<file path="src/rtl/serial_twos_complementer_if.sv">
// Serial two's-complementer handshake bundle.
// COMPL_OVF_DETECT_EN adds the ovf signal to the bundle and both modports.
interface serial_twos_complementer_if;
    logic start;
    logic data_valid;
    logic data;
    logic q;
    logic q_valid;
    logic done;
    logic busy;
`ifdef COMPL_OVF_DETECT_EN
    logic ovf;

    modport master (
        output start, data_valid, data,
        input  q, q_valid, done, busy, ovf
    );

    modport slave (
        input  start, data_valid, data,
        output q, q_valid, done, busy, ovf
    );
`else
    modport master (
        output start, data_valid, data,
        input  q, q_valid, done, busy
    );

    modport slave (
        input  start, data_valid, data,
        output q, q_valid, done, busy
    );
`endif
endinterface

</file>
<file path="src/rtl/serial_twos_complementer.sv">
// Bit-serial two's complementer: LSB-first in, -x mod 2^WIDTH out, one registered
// result bit per accepted input bit. Bits pass unchanged up to and including the
// first 1, later bits are inverted.
// Optional feature macro: COMPL_OVF_DETECT_EN (ovf flag for the most negative input).
module serial_twos_complementer #(
    parameter int unsigned WIDTH = 8
) (
    input logic                          clk,
    input logic                          reset,
    serial_twos_complementer_if.slave    bus
);

    localparam int unsigned CntW = (WIDTH > 2) ? $clog2(WIDTH) : 1;
    localparam logic [CntW-1:0] LastCnt = CntW'(WIDTH - 1);

    typedef enum logic [1:0] {StIdle, StPass, StInv} state_e;

    state_e          state_q, state_d;
    logic [CntW-1:0] cnt_q, cnt_d;
    logic            q_q, q_d;
    logic            q_valid_q, q_valid_d;
    logic            done_q, done_d;
`ifdef COMPL_OVF_DETECT_EN
    logic            ovf_q, ovf_d;
`endif

    // State and output registers; reset aborts any word in progress.
    always_ff @(posedge clk or posedge reset) begin
        if (reset) begin
            state_q   <= StIdle;
            cnt_q     <= '0;
            q_q       <= 1'b0;
            q_valid_q <= 1'b0;
            done_q    <= 1'b0;
`ifdef COMPL_OVF_DETECT_EN
            ovf_q     <= 1'b0;
`endif
        end else begin
            state_q   <= state_d;
            cnt_q     <= cnt_d;
            q_q       <= q_d;
            q_valid_q <= q_valid_d;
            done_q    <= done_d;
`ifdef COMPL_OVF_DETECT_EN
            ovf_q     <= ovf_d;
`endif
        end
    end

    // Next-state: accept a bit, emit pass/inverted copy, track the first 1 and word length.
    always_comb begin
        state_d   = state_q;
        cnt_d     = cnt_q;
        q_d       = q_q;
        q_valid_d = 1'b0;
        done_d    = 1'b0;
`ifdef COMPL_OVF_DETECT_EN
        ovf_d     = 1'b0;
`endif
        unique case (state_q)
            StIdle: begin
                if (bus.start && bus.data_valid) begin
                    q_d       = bus.data;
                    q_valid_d = 1'b1;
                    cnt_d     = CntW'(1);
                    state_d   = bus.data ? StInv : StPass;
                end
            end
            StPass, StInv: begin
                // start is ignored here: the bit simply continues the current word
                if (bus.data_valid) begin
                    q_d       = (state_q == StInv) ? ~bus.data : bus.data;
                    q_valid_d = 1'b1;
                    if (cnt_q == LastCnt) begin
                        cnt_d   = '0;
                        state_d = StIdle;
                        done_d  = 1'b1;
`ifdef COMPL_OVF_DETECT_EN
                        // only 1<<(WIDTH-1) reaches its MSB still in PASS with a 1
                        ovf_d   = (state_q == StPass) && bus.data;
`endif
                    end else begin
                        cnt_d = cnt_q + 1'b1;
                        if (state_q == StPass && bus.data) begin
                            state_d = StInv;
                        end
                    end
                end
            end
            default: begin
                state_d = StIdle;
                cnt_d   = '0;
            end
        endcase
    end

    assign bus.q       = q_q;
    assign bus.q_valid = q_valid_q;
    assign bus.done    = done_q;
    assign bus.busy    = (state_q != StIdle);
`ifdef COMPL_OVF_DETECT_EN
    assign bus.ovf     = ovf_q;
`endif

endmodule

</file>
<file path="src/flat_wrapper.sv">
// flat-port wrapper written by rule: the top's interface ports become plain ports
module serial_twos_complementer_flat 
#(
    parameter int unsigned WIDTH = 8
)
  (clk, reset, bus_start, bus_data_valid, bus_data, bus_q, bus_q_valid, bus_done, bus_busy);
  serial_twos_complementer_if bus_i ();
  input logic clk;
  input logic reset;
  input wire logic [$bits(bus_i.start)-1:0] bus_start;
  input wire logic [$bits(bus_i.data_valid)-1:0] bus_data_valid;
  input wire logic [$bits(bus_i.data)-1:0] bus_data;
  output wire logic [$bits(bus_i.q)-1:0] bus_q;
  output wire logic [$bits(bus_i.q_valid)-1:0] bus_q_valid;
  output wire logic [$bits(bus_i.done)-1:0] bus_done;
  output wire logic [$bits(bus_i.busy)-1:0] bus_busy;
  assign bus_i.start = bus_start;
  assign bus_i.data_valid = bus_data_valid;
  assign bus_i.data = bus_data;
  assign bus_q = bus_i.q;
  assign bus_q_valid = bus_i.q_valid;
  assign bus_done = bus_i.done;
  assign bus_busy = bus_i.busy;
  serial_twos_complementer #(.WIDTH(WIDTH)) u_core (.clk(clk), .reset(reset), .bus(bus_i));
endmodule
</file>
<file path="config.mk">
export PLATFORM = ihp-sg13g2
export DESIGN_NAME = serial_twos_complementer_flat
export DESIGN_NICKNAME = d
export VERILOG_FILES = /design/src/rtl/serial_twos_complementer_if.sv /design/src/rtl/serial_twos_complementer.sv /design/src/flat_wrapper.sv
export SDC_FILE = /design/constraint.sdc
export NUM_CORES = 1
export LEC_CHECK = 0
export BUFFER_PORTS_ARGS = -buffer_cell sg13g2_buf_2
export CAP_MARGIN = 20
export CORE_AREA = 18 18 81 84
export DETAILED_ROUTE_END_ITERATION = 16
export DIE_AREA = 0 0 99 102
export GPL_ROUTABILITY_DRIVEN = 0
export PLACE_DENSITY = 0.42
export SLEW_MARGIN = 20
export SYNTH_ARGS = -nofsm -noshare
export SYNTH_HDL_FRONTEND = slang
export SYNTH_SLANG_ARGS = --single-unit
</file>
<file path="constraint.sdc">
create_clock -name clk -period 0.8 [get_ports clk]
set_input_delay 0.04 -clock clk [delete_from_list [all_inputs] [get_ports clk]]
set_output_delay 0.04 -clock clk [all_outputs]
set_load 0.01 [all_outputs]
</file>
==> results of run 1 <==
[cell families after synthesis]
family,synth area share (%)
DFF,46.6
AOI/OAI and AO/OA,14.2
xor gates and xnor gates,1.72
and+or+nand+nor,25.0
buffers and inverters,8.19
muxes,4.31
[per-layer routing]
layer	up-vias	global-route usage [%]
Metal5	-	0
Metal4	0	0
Metal3	2	3.98
Metal2	185	6.21
Metal1	231	-
[through the flow]
stage          util, %  instances  TNS (ns)  power, W  hold WS, ns
3_3_place_gp      23.6         66         0   0.00132        0.270
4_1_cts           24.3         69         0   0.00148        0.116
6_report          25.8         71         0   0.00157        0.128
5_1_grt           25.8         71    -0.101   0.00169        0.129
3_5_place_dp      23.6         66         0   0.00132        0.268
2_1_floorplan        -         53         0   0.00116        0.177
[layout make-up]
type	instances	area (um^2)	share of cell area, %
Timing Repair Buffer	19	185	17.9
Inverter	5	27.2	2.63
Clock buffer	3	27.2	2.63
Multi-Input combinational cell	36	403	38.9
Sequential cell	8	392	37.9
[worst max path at each step]
| stage | from | to | slack, ns | depth (start not counted) |
|---|---|---|---|---|
| 2_1_floorplan | u_core.state_q[0] | u_core.cnt_q[1] | 0.05 | 4 |
| 3_3_place_gp | u_core.state_q[0] | u_core.bus.q | 0.02 | 5 |
| 3_5_place_dp | u_core.state_q[0] | u_core.bus.q | 0.02 | 5 |
| 4_1_cts | u_core.state_q[0] | u_core.bus.q | 0.003 | 5 |
| 5_1_grt | u_core.state_q[1] | u_core.cnt_q[0] | -0.04 | 4 |
| 6_report | u_core.state_q[0] | u_core.cnt_q[0] | 0.03 | 4 |
[synth_stat cells]
master / n / area share, %
a22oi_1: 2 / 2.6
or4_1: 1 / 1.7
xnor2_1: 1 / 1.7
o21ai_1: 3 / 3.2
a21oi_1: 3 / 3.2
nor3_1: 1 / 1.1
inv_1: 5 / 3.2
dfrbpq_1: 8 / 47
nor2_1: 5 / 4.3
mux2_1: 2 / 4.3
buf_2: 3 / 3.2
nand4_1: 2 / 2.6
nand3b_1: 1 / 1.5
buf_4: 1 / 1.7
nand3_1: 1 / 1.1
or2_1: 2 / 2.2
and2_1: 5 / 5.4
nor2b_1: 2 / 2.2
nor4_1: 1 / 1.3
a221oi_1: 3 / 5.2
and4_1: 1 / 1.7
[power groups by stage]
stage / Clock, W / Sequential [W] / Combinational (W)
2_1_floorplan: 0 / 0.000799 / 0.000361
5_1_grt: 0.000189 / 0.000805 / 0.000691
4_1_cts: 0.000165 / 0.000795 / 0.000518
3_3_place_gp: 0 / 0.000806 / 0.000517
6_report: 0.000157 / 0.000793 / 0.000619
3_5_place_dp: 0 / 0.000802 / 0.000515
[state kept, by name, summed over array words and instances (netlist names)]
name and cells:
u_core.bus.done 1, u_core.bus.q 1, u_core.bus.q_valid 1, u_core.cnt_q 3
u_core.state_q 2
[worst max-delay path: cells and delay by family, from the launching register on]
kind                   cells  cell delay (ns)
buffers and inverters      1             0.10
DFF                        1             0.18
and+or+nand+nor            1             0.15
AOI/OAI and AO/OA          2             0.21
[what timing repair did]
item	CTS	global route
setup endpoints to repair	0	6
gates resized for setup	0	6
setup buffers	0	2
==> run metrics, run 1 <==
crit end category register; fin crit share between 90% and 100%; post-synthesis cell count 53; syn avg cell area roughly 16 um^2; Yosys cell types 21; max-fanout violation count 0; Netlist Area Pre-Place 842 um^2; Total GRT Usage 2.49%; layout net count 78; path depth of the worst reg2reg path 4; CTS tree done; # port buffers 8; grt total ovfl 0; clock latency on the worst-skew pair 0.15 ns; leakage 186 nW; share of cells above drive strength 1 approximately 25%; VDD IR max 4.31 mV; crit path cell chain or2_1, buf_8, o21ai_1, a221oi_1; Combinational Power Share 39.4%; P_int 0.00114 W; placed cell area 945 um^2; clock power share 10.0%; area grow syn2layout 22.8%; TAP cells 0; initial antenna violation count 0; via count 418; max-cap violations 0; fraction of power consumed by sequential logic 50.6%; Final Worst Setup Slack 0.0347 ns; r2r startpoint u_core.state_q[0]; Power Dens Cells 1520 nW/um^2; WL per Instance 22.3 um; # clock sinks 8; die extent in x 99 um; vias in the first global route 450; Worst slew margin 90.9%; CP arrival 0.79 ns; startpoint types register; Syn. warnings 1; Max FO, Critical Path 5; H-tree depth 1; largest net degree at the start of global routing 9; DRT Wirelength ~1600 um; setup violators final 0; Post-CTS Hold Buffers 0; DRT Metal2 WL between 800 and 900 um; first-pass GRT wire length approximately 2700 um; most frequent cells in the layout buf_2, dfrbpq_1, buf_1, and2_1, inv_1; FILL cells around 300; R2R setup slack 0.03 ns; CTS buffer count 3; io pins 9; Synthesized Nets between 50 and 60; CTS root buf buf_2; slew at the pin closest to its max-slew limit ~0.23 ns; top routing layer used Metal4; deepest clock path buffer count 2; DP Wirelength 1220 um; Synth Register Bits 8; Worst Hold Path Cells 3; status complete, no violations; crit path time final 0.765 ns; Peak Freq around 1300 MHz; core box area 4010 um^2; Pre-antenna DRT Iters 4; Worst Hold Class input pin to register; Final Cell Area about 1000 um^2; crit-path max cell delay roughly 0.18 ns; starting density of the core between 20% and 30%; most common cell after layout, fill and taps aside buf_2; CP Class register to register; Hold Fails Final Rpt 0; WHS Endpoint u_core.state_q[0]; Setup Skew between 0.0015 and 0.002 ns; site row count 17; Metal4 wire length 14 um; switching pwr 0.000433 W; Crit-path slowest cell dfrbpq_1; Clock Pin Slew Worst Setup and Hold Paths 0.05 ns; Starting DRT DRC Count 28; RSZ-0062 raised after global routing yes; Req. time, crit path 0.83 ns; antenna cells 0; Slew Limit Fails 0; worst hold start bus_data; vias per std cell 5.89; Die Ht 102 um; Sw Share 27.6%; worst flop-to-flop path endpoint u_core.cnt_q[0]; antenna-violating nets left 0; die area 10100 um^2; dpl ws 0.0163 ns; # DRC 0; WL Metal3 687 um; sequential-to-total area share from yosys stat 46.6%
Note: power is estimated with default switching activity, not from simulation.
==> run 2, diff against run 1 <==
--- a/config.mk
+++ b/config.mk
@@ -11,6 +11,7 @@
 export DETAILED_ROUTE_END_ITERATION = 16
 export DIE_AREA = 0 0 99 102
 export GPL_ROUTABILITY_DRIVEN = 0
+export HOLD_SLACK_MARGIN = 0.15
 export PLACE_DENSITY = 0.42
 export SLEW_MARGIN = 20
 export SYNTH_ARGS = -nofsm -noshare
==> run metrics, run 2 (synthesis gave the netlist of run 1 again) <==
path depth of the worst reg2reg path 4; # DRC 0; H-tree depth 1; worst hold start bus_data_valid; die area 10100 um^2; area grow syn2layout 28.7%; Clock Pin Slew Worst Setup and Hold Paths 0.05 ns; vias per std cell 5.72; site row count 17; Pre-antenna DRT Iters 4; WL Metal3 672 um; fin crit share 95.4%; DRT Wirelength roughly 1600 um; max-cap violations 0; DP Wirelength 1220 um; CP Class register to register; Peak Freq 1310 MHz; Die Ht between 100 and 150 um; initial antenna violation count 0; crit-path max cell delay 0.18 ns; status complete, no violations; grt total ovfl 0; startpoint types register; first-pass GRT wire length 2740 um; antenna-violating nets left 0; # port buffers 8; layout net count 81; largest net degree at the start of global routing 9; worst path bufs/invs 1; via count 423; Starting DRT DRC Count 17; WL per Instance 21.7 um; Total GRT Usage 2.56%; max-fanout violation count 0; r2r startpoint u_core.state_q[0]; fin cells 74; # clock sinks 8; Power Dens Cells 1450 nW/um^2; die extent in x ~100 um; antenna cells 0; CTS buffer count 3; Levels on crit path 4; crit path cell chain or2_1, buf_8, o21ai_1, a221oi_1; Crit-path slowest cell dfrbpq_1; RSZ-0062 raised after global routing yes; setup violators final 0; leakage between 150 and 200 nW; slew at the pin closest to its max-slew limit 0.227 ns; Max FO, Critical Path 5; Setup Skew around 0.0023 ns; vias in the first global route 457; Metal4 wire length 2 um; FILL cells 297; deepest clock path buffer count 2; max reg flops 3; TAP cells 0; crit end category register; Worst Hold Class input pin to register; CTS tree done; DRT Metal2 WL about 930 um; Slew Limit Fails 0; VDD IR max 4.88 mV; share of cells above drive strength 1 24.3%; crit path time final approximately 0.76 ns; Worst Hold Path Cells 3; Post-CTS Hold Buffers 3; Reg with most FFs u_core.cnt_q; CP arrival 0.79 ns; most common cell after layout, fill and taps aside buf_2; Worst slew margin 90.9%; Largest regs u_core.cnt_q: 3 flops, u_core.state_q: 2 flops; Hold Fails Final Rpt 0; placed cell count 66; R2R setup slack 0.04 ns; most frequent cells in the layout buf_2, dfrbpq_1, buf_1, and2_1, inv_1; dpl ws 0.0163 ns; Top Family by Delay on Critical Path compound AO/OA/AOI/OAI gates; core box area 4010 um^2; Req. time, crit path 0.82 ns; io pins 9; CTS root buf buf_2; Final Worst Setup Slack about 0.037 ns; clock latency on the worst-skew pair 0.15 ns; Critical path origin u_core.state_q[0]; starting density of the core 21.0%
run 2: report_power, final:
part | internal (W) | switching (W)
clock network | 0.0000740 | 0.0000811
logic | 0.000338 | 0.000286
registers | 0.000732 | 0.0000619
run 2: per-layer routing:
layer,GRT usage [%],share of wire (%),vias to the layer above
Metal4,0,0.12,0
Metal5,0,0,-
Metal3,3.98,42,2
Metal1,-,-,237
Metal2,6.49,58,184
run 2: worst reg2reg max path, delay by kind of cell (launching register included):
kind | cells | stage delay, ns
buffers and inverters | 1 | 0.10
and+or+nand+nor | 1 | 0.15
DFF | 1 | 0.18
AOI/OAI and AO/OA | 2 | 0.21
run 2: metrics by stage:
| step | setup TNS, ns | util (%) | instance area [um^2] | power (W) | hold WS, ns |
|---|---|---|---|---|---|
| after floorplan | 0 | - | 842 | 0.00116 | 0.177 |
| after global placement | 0 | 23.6 | 945 | 0.00132 | 0.270 |
| after detailed placement | 0 | 23.6 | 945 | 0.00132 | 0.268 |
| after CTS | 0 | 25.5 | 1020 | 0.00149 | 0.133 |
| after global routing | -0.0655 | 27.0 | 1080 | 0.00169 | 0.140 |
| final | 0 | 27.0 | 1080 | 0.00157 | 0.134 |
run 2: final timing paths:
check,endpoint
max,u_core.cnt_q[0]
min,u_core.bus.done
max reg2reg,u_core.cnt_q[0]
min reg2reg,u_core.cnt_q[1]
max in group asynchronous,u_core.state_q[1]
min in group asynchronous,u_core.cnt_q[1]
run 2: timing repair:
| item | 4_1_cts | 5_1_grt |
|---|---|---|
| resized for setup | 0 | 6 |
| endpoints found under the hold margin | 2 | 1 |
| endpoints found under the setup margin | 0 | 6 |
| setup buffers | 0 | 2 |
run 2: area by class of cell:
class	instances	area (um^2)	share of cell area, %
multi-input combinational	36	403	37.2
sequential	8	392	36.2
timing repair buffer	22	234	21.6
clock buffer	3	27.2	2.51
inverter	5	27.2	2.51
==> run 3, diff against run 2 <==
--- a/config.mk
+++ b/config.mk
@@ -8,6 +8,7 @@
 export BUFFER_PORTS_ARGS = -buffer_cell sg13g2_buf_2
 export CAP_MARGIN = 20
 export CORE_AREA = 18 18 81 84
+export CTS_BUF_LIST = sg13g2_buf_8 sg13g2_buf_16
 export DETAILED_ROUTE_END_ITERATION = 16
 export DIE_AREA = 0 0 99 102
 export GPL_ROUTABILITY_DRIVEN = 0
==> run metrics, run 3 (synthesis gave the netlist of run 1 again) <==
status complete, no violations; Peak Freq roughly 1300 MHz; site row count 17; vias per std cell 5.82; WL per Instance 22.1 um; antenna-violating nets left 0; fraction of power consumed by sequential logic 44.5%; core box area 4010 um^2; max-fanout violation count 0; Max FO, Critical Path 5; switching pwr 0.000452 W; Worst Hold Path Cells 3; max reg flops 3; Worst Hold Class input pin to register; # clock sinks 8; die extent in x a little under 100 um; crit path time final 0.762 ns; CTS buffer count 3; leakage between 150 and 200 nW; Total GRT Usage 2.49%; max-cap violations 0; Setup Skew 0.000443 ns; RSZ-0062 raised after global routing yes; via count 413; Post-CTS Hold Buffers 0; Sw Share 25.2%; P_int 0.00134 W; antenna cells 0; Pre-antenna DRT Iters 4; Die Ht just over 100 um; worst hold start bus_data; R2R setup slack about 0.038 ns; CTS tree done; WHS Endpoint u_core.state_q[0]; crit end category register; die area 10100 um^2; Power Dens Cells 1660 nW/um^2; most frequent cells in the layout buf_2, dfrbpq_1, buf_1, and2_1, inv_1; Worst slew margin between 90% and 100%; DP Wirelength 1220 um; Hold Fails Final Rpt 0; slew at the pin closest to its max-slew limit between 0.2 and 0.25 ns; grt total ovfl 0; path depth of the worst reg2reg path 4; DRT Wirelength 1570 um; hold_ws around 0.16 ns; io pins 9; Clock Pin Slew Worst Setup and Hold Paths 0.02 ns; Starting DRT DRC Count 14; r2r startpoint u_core.state_q[0]; dpl ws 0.0163 ns; FILL cells 292; Reg with most FFs u_core.cnt_q; Largest regs u_core.cnt_q: 3 flops, u_core.state_q: 2 flops; most common cell after layout, fill and taps aside buf_2; CP Class register to register; H-tree depth 1; setup violators final 0; CTS root buf buf_8; fin crit share 95.3%; first-pass GRT wire length approximately 2700 um; TAP cells 0; starting density of the core 21.0%; share of cells above drive strength 1 25.4%; vias in the first global route 444; Slew Limit Fails 0; startpoint types register; clock latency on the worst-skew pair about 0.12 ns; initial antenna violation count 0; area grow syn2layout 28.0%; Req. time, crit path ~0.79 ns; deepest clock path buffer count 2; VDD IR max 4.25 mV; # DRC 0; clock power share 21.1%; Combinational Power Share 34.5%; Final Worst Setup Slack 0.0375 ns; CP arrival between 0.7 and 0.8 ns; layout net count 78; largest net degree at the start of global routing 9; worst flop-to-flop path endpoint u_core.cnt_q[0]; # port buffers 8
[run 3: through the flow]
step,power (W),instances,TNS [ns],cell area (um^2),util (%)
global route,0.00191,71,-0.0598,1080,26.9
CTS,0.00170,69,0,1020,25.3
floorplan,0.00116,53,0,842,-
detailed placement,0.00132,66,0,945,23.6
finish,0.00179,71,0,1080,26.9
global placement,0.00132,66,0,945,23.6
[run 3: what timing repair did]
action,CTS,global route
endpoints found under the setup margin,0,4
endpoints found under the hold margin,0,0
resized for setup,0,6
setup buffers,0,2
[run 3: power groups by stage]
stage / clock network, W / logic (W) / registers, W
after global routing: 0.000411 / 0.000691 / 0.000811
after CTS: 0.000387 / 0.000518 / 0.000799
after detailed placement: 0 / 0.000515 / 0.000802
after global placement: 0 / 0.000517 / 0.000806
final: 0.000378 / 0.000618 / 0.000797
after floorplan: 0 / 0.000361 / 0.000799
[run 3: layout make-up]
type	count	area (um^2)	share of cell area [%]
sequential	8	392	36.4
timing repair buffer	19	185	17.2
inverter	5	27.2	2.53
clock buffer	3	70.8	6.57
multi-input combinational	36	403	37.4
[run 3: worst max path at each step]
stage / start / endpoint / slack, ns
2_1_floorplan: u_core.state_q[0] / u_core.cnt_q[1] / 0.05
3_3_place_gp: u_core.state_q[0] / u_core.bus.q / 0.02
3_5_place_dp: u_core.state_q[0] / u_core.bus.q / 0.02
4_1_cts: u_core.state_q[0] / u_core.bus.q / 0.009
5_1_grt: u_core.state_q[1] / u_core.cnt_q[0] / -0.03
6_report: u_core.state_q[0] / u_core.cnt_q[0] / 0.04
[run 3: routing by layer]
metal / part of all wire, % / wire length, um / up-vias / global-route usage [%]
Metal1: - / - / 235 / -
Metal2: 57 / 893 / 178 / 6.35
Metal3: 43 / 678 / 0 / 3.86
Metal4: 0 / 0 / 0 / 0
Metal5: 0 / 0 / - / 0
[run 3: critical path, stage by stage, from the launching register on]
cell	delay, ns
dfrbpq_1	0.17
or2_1	0.16
buf_8	0.10
o21ai_1	0.11
a221oi_1	0.10
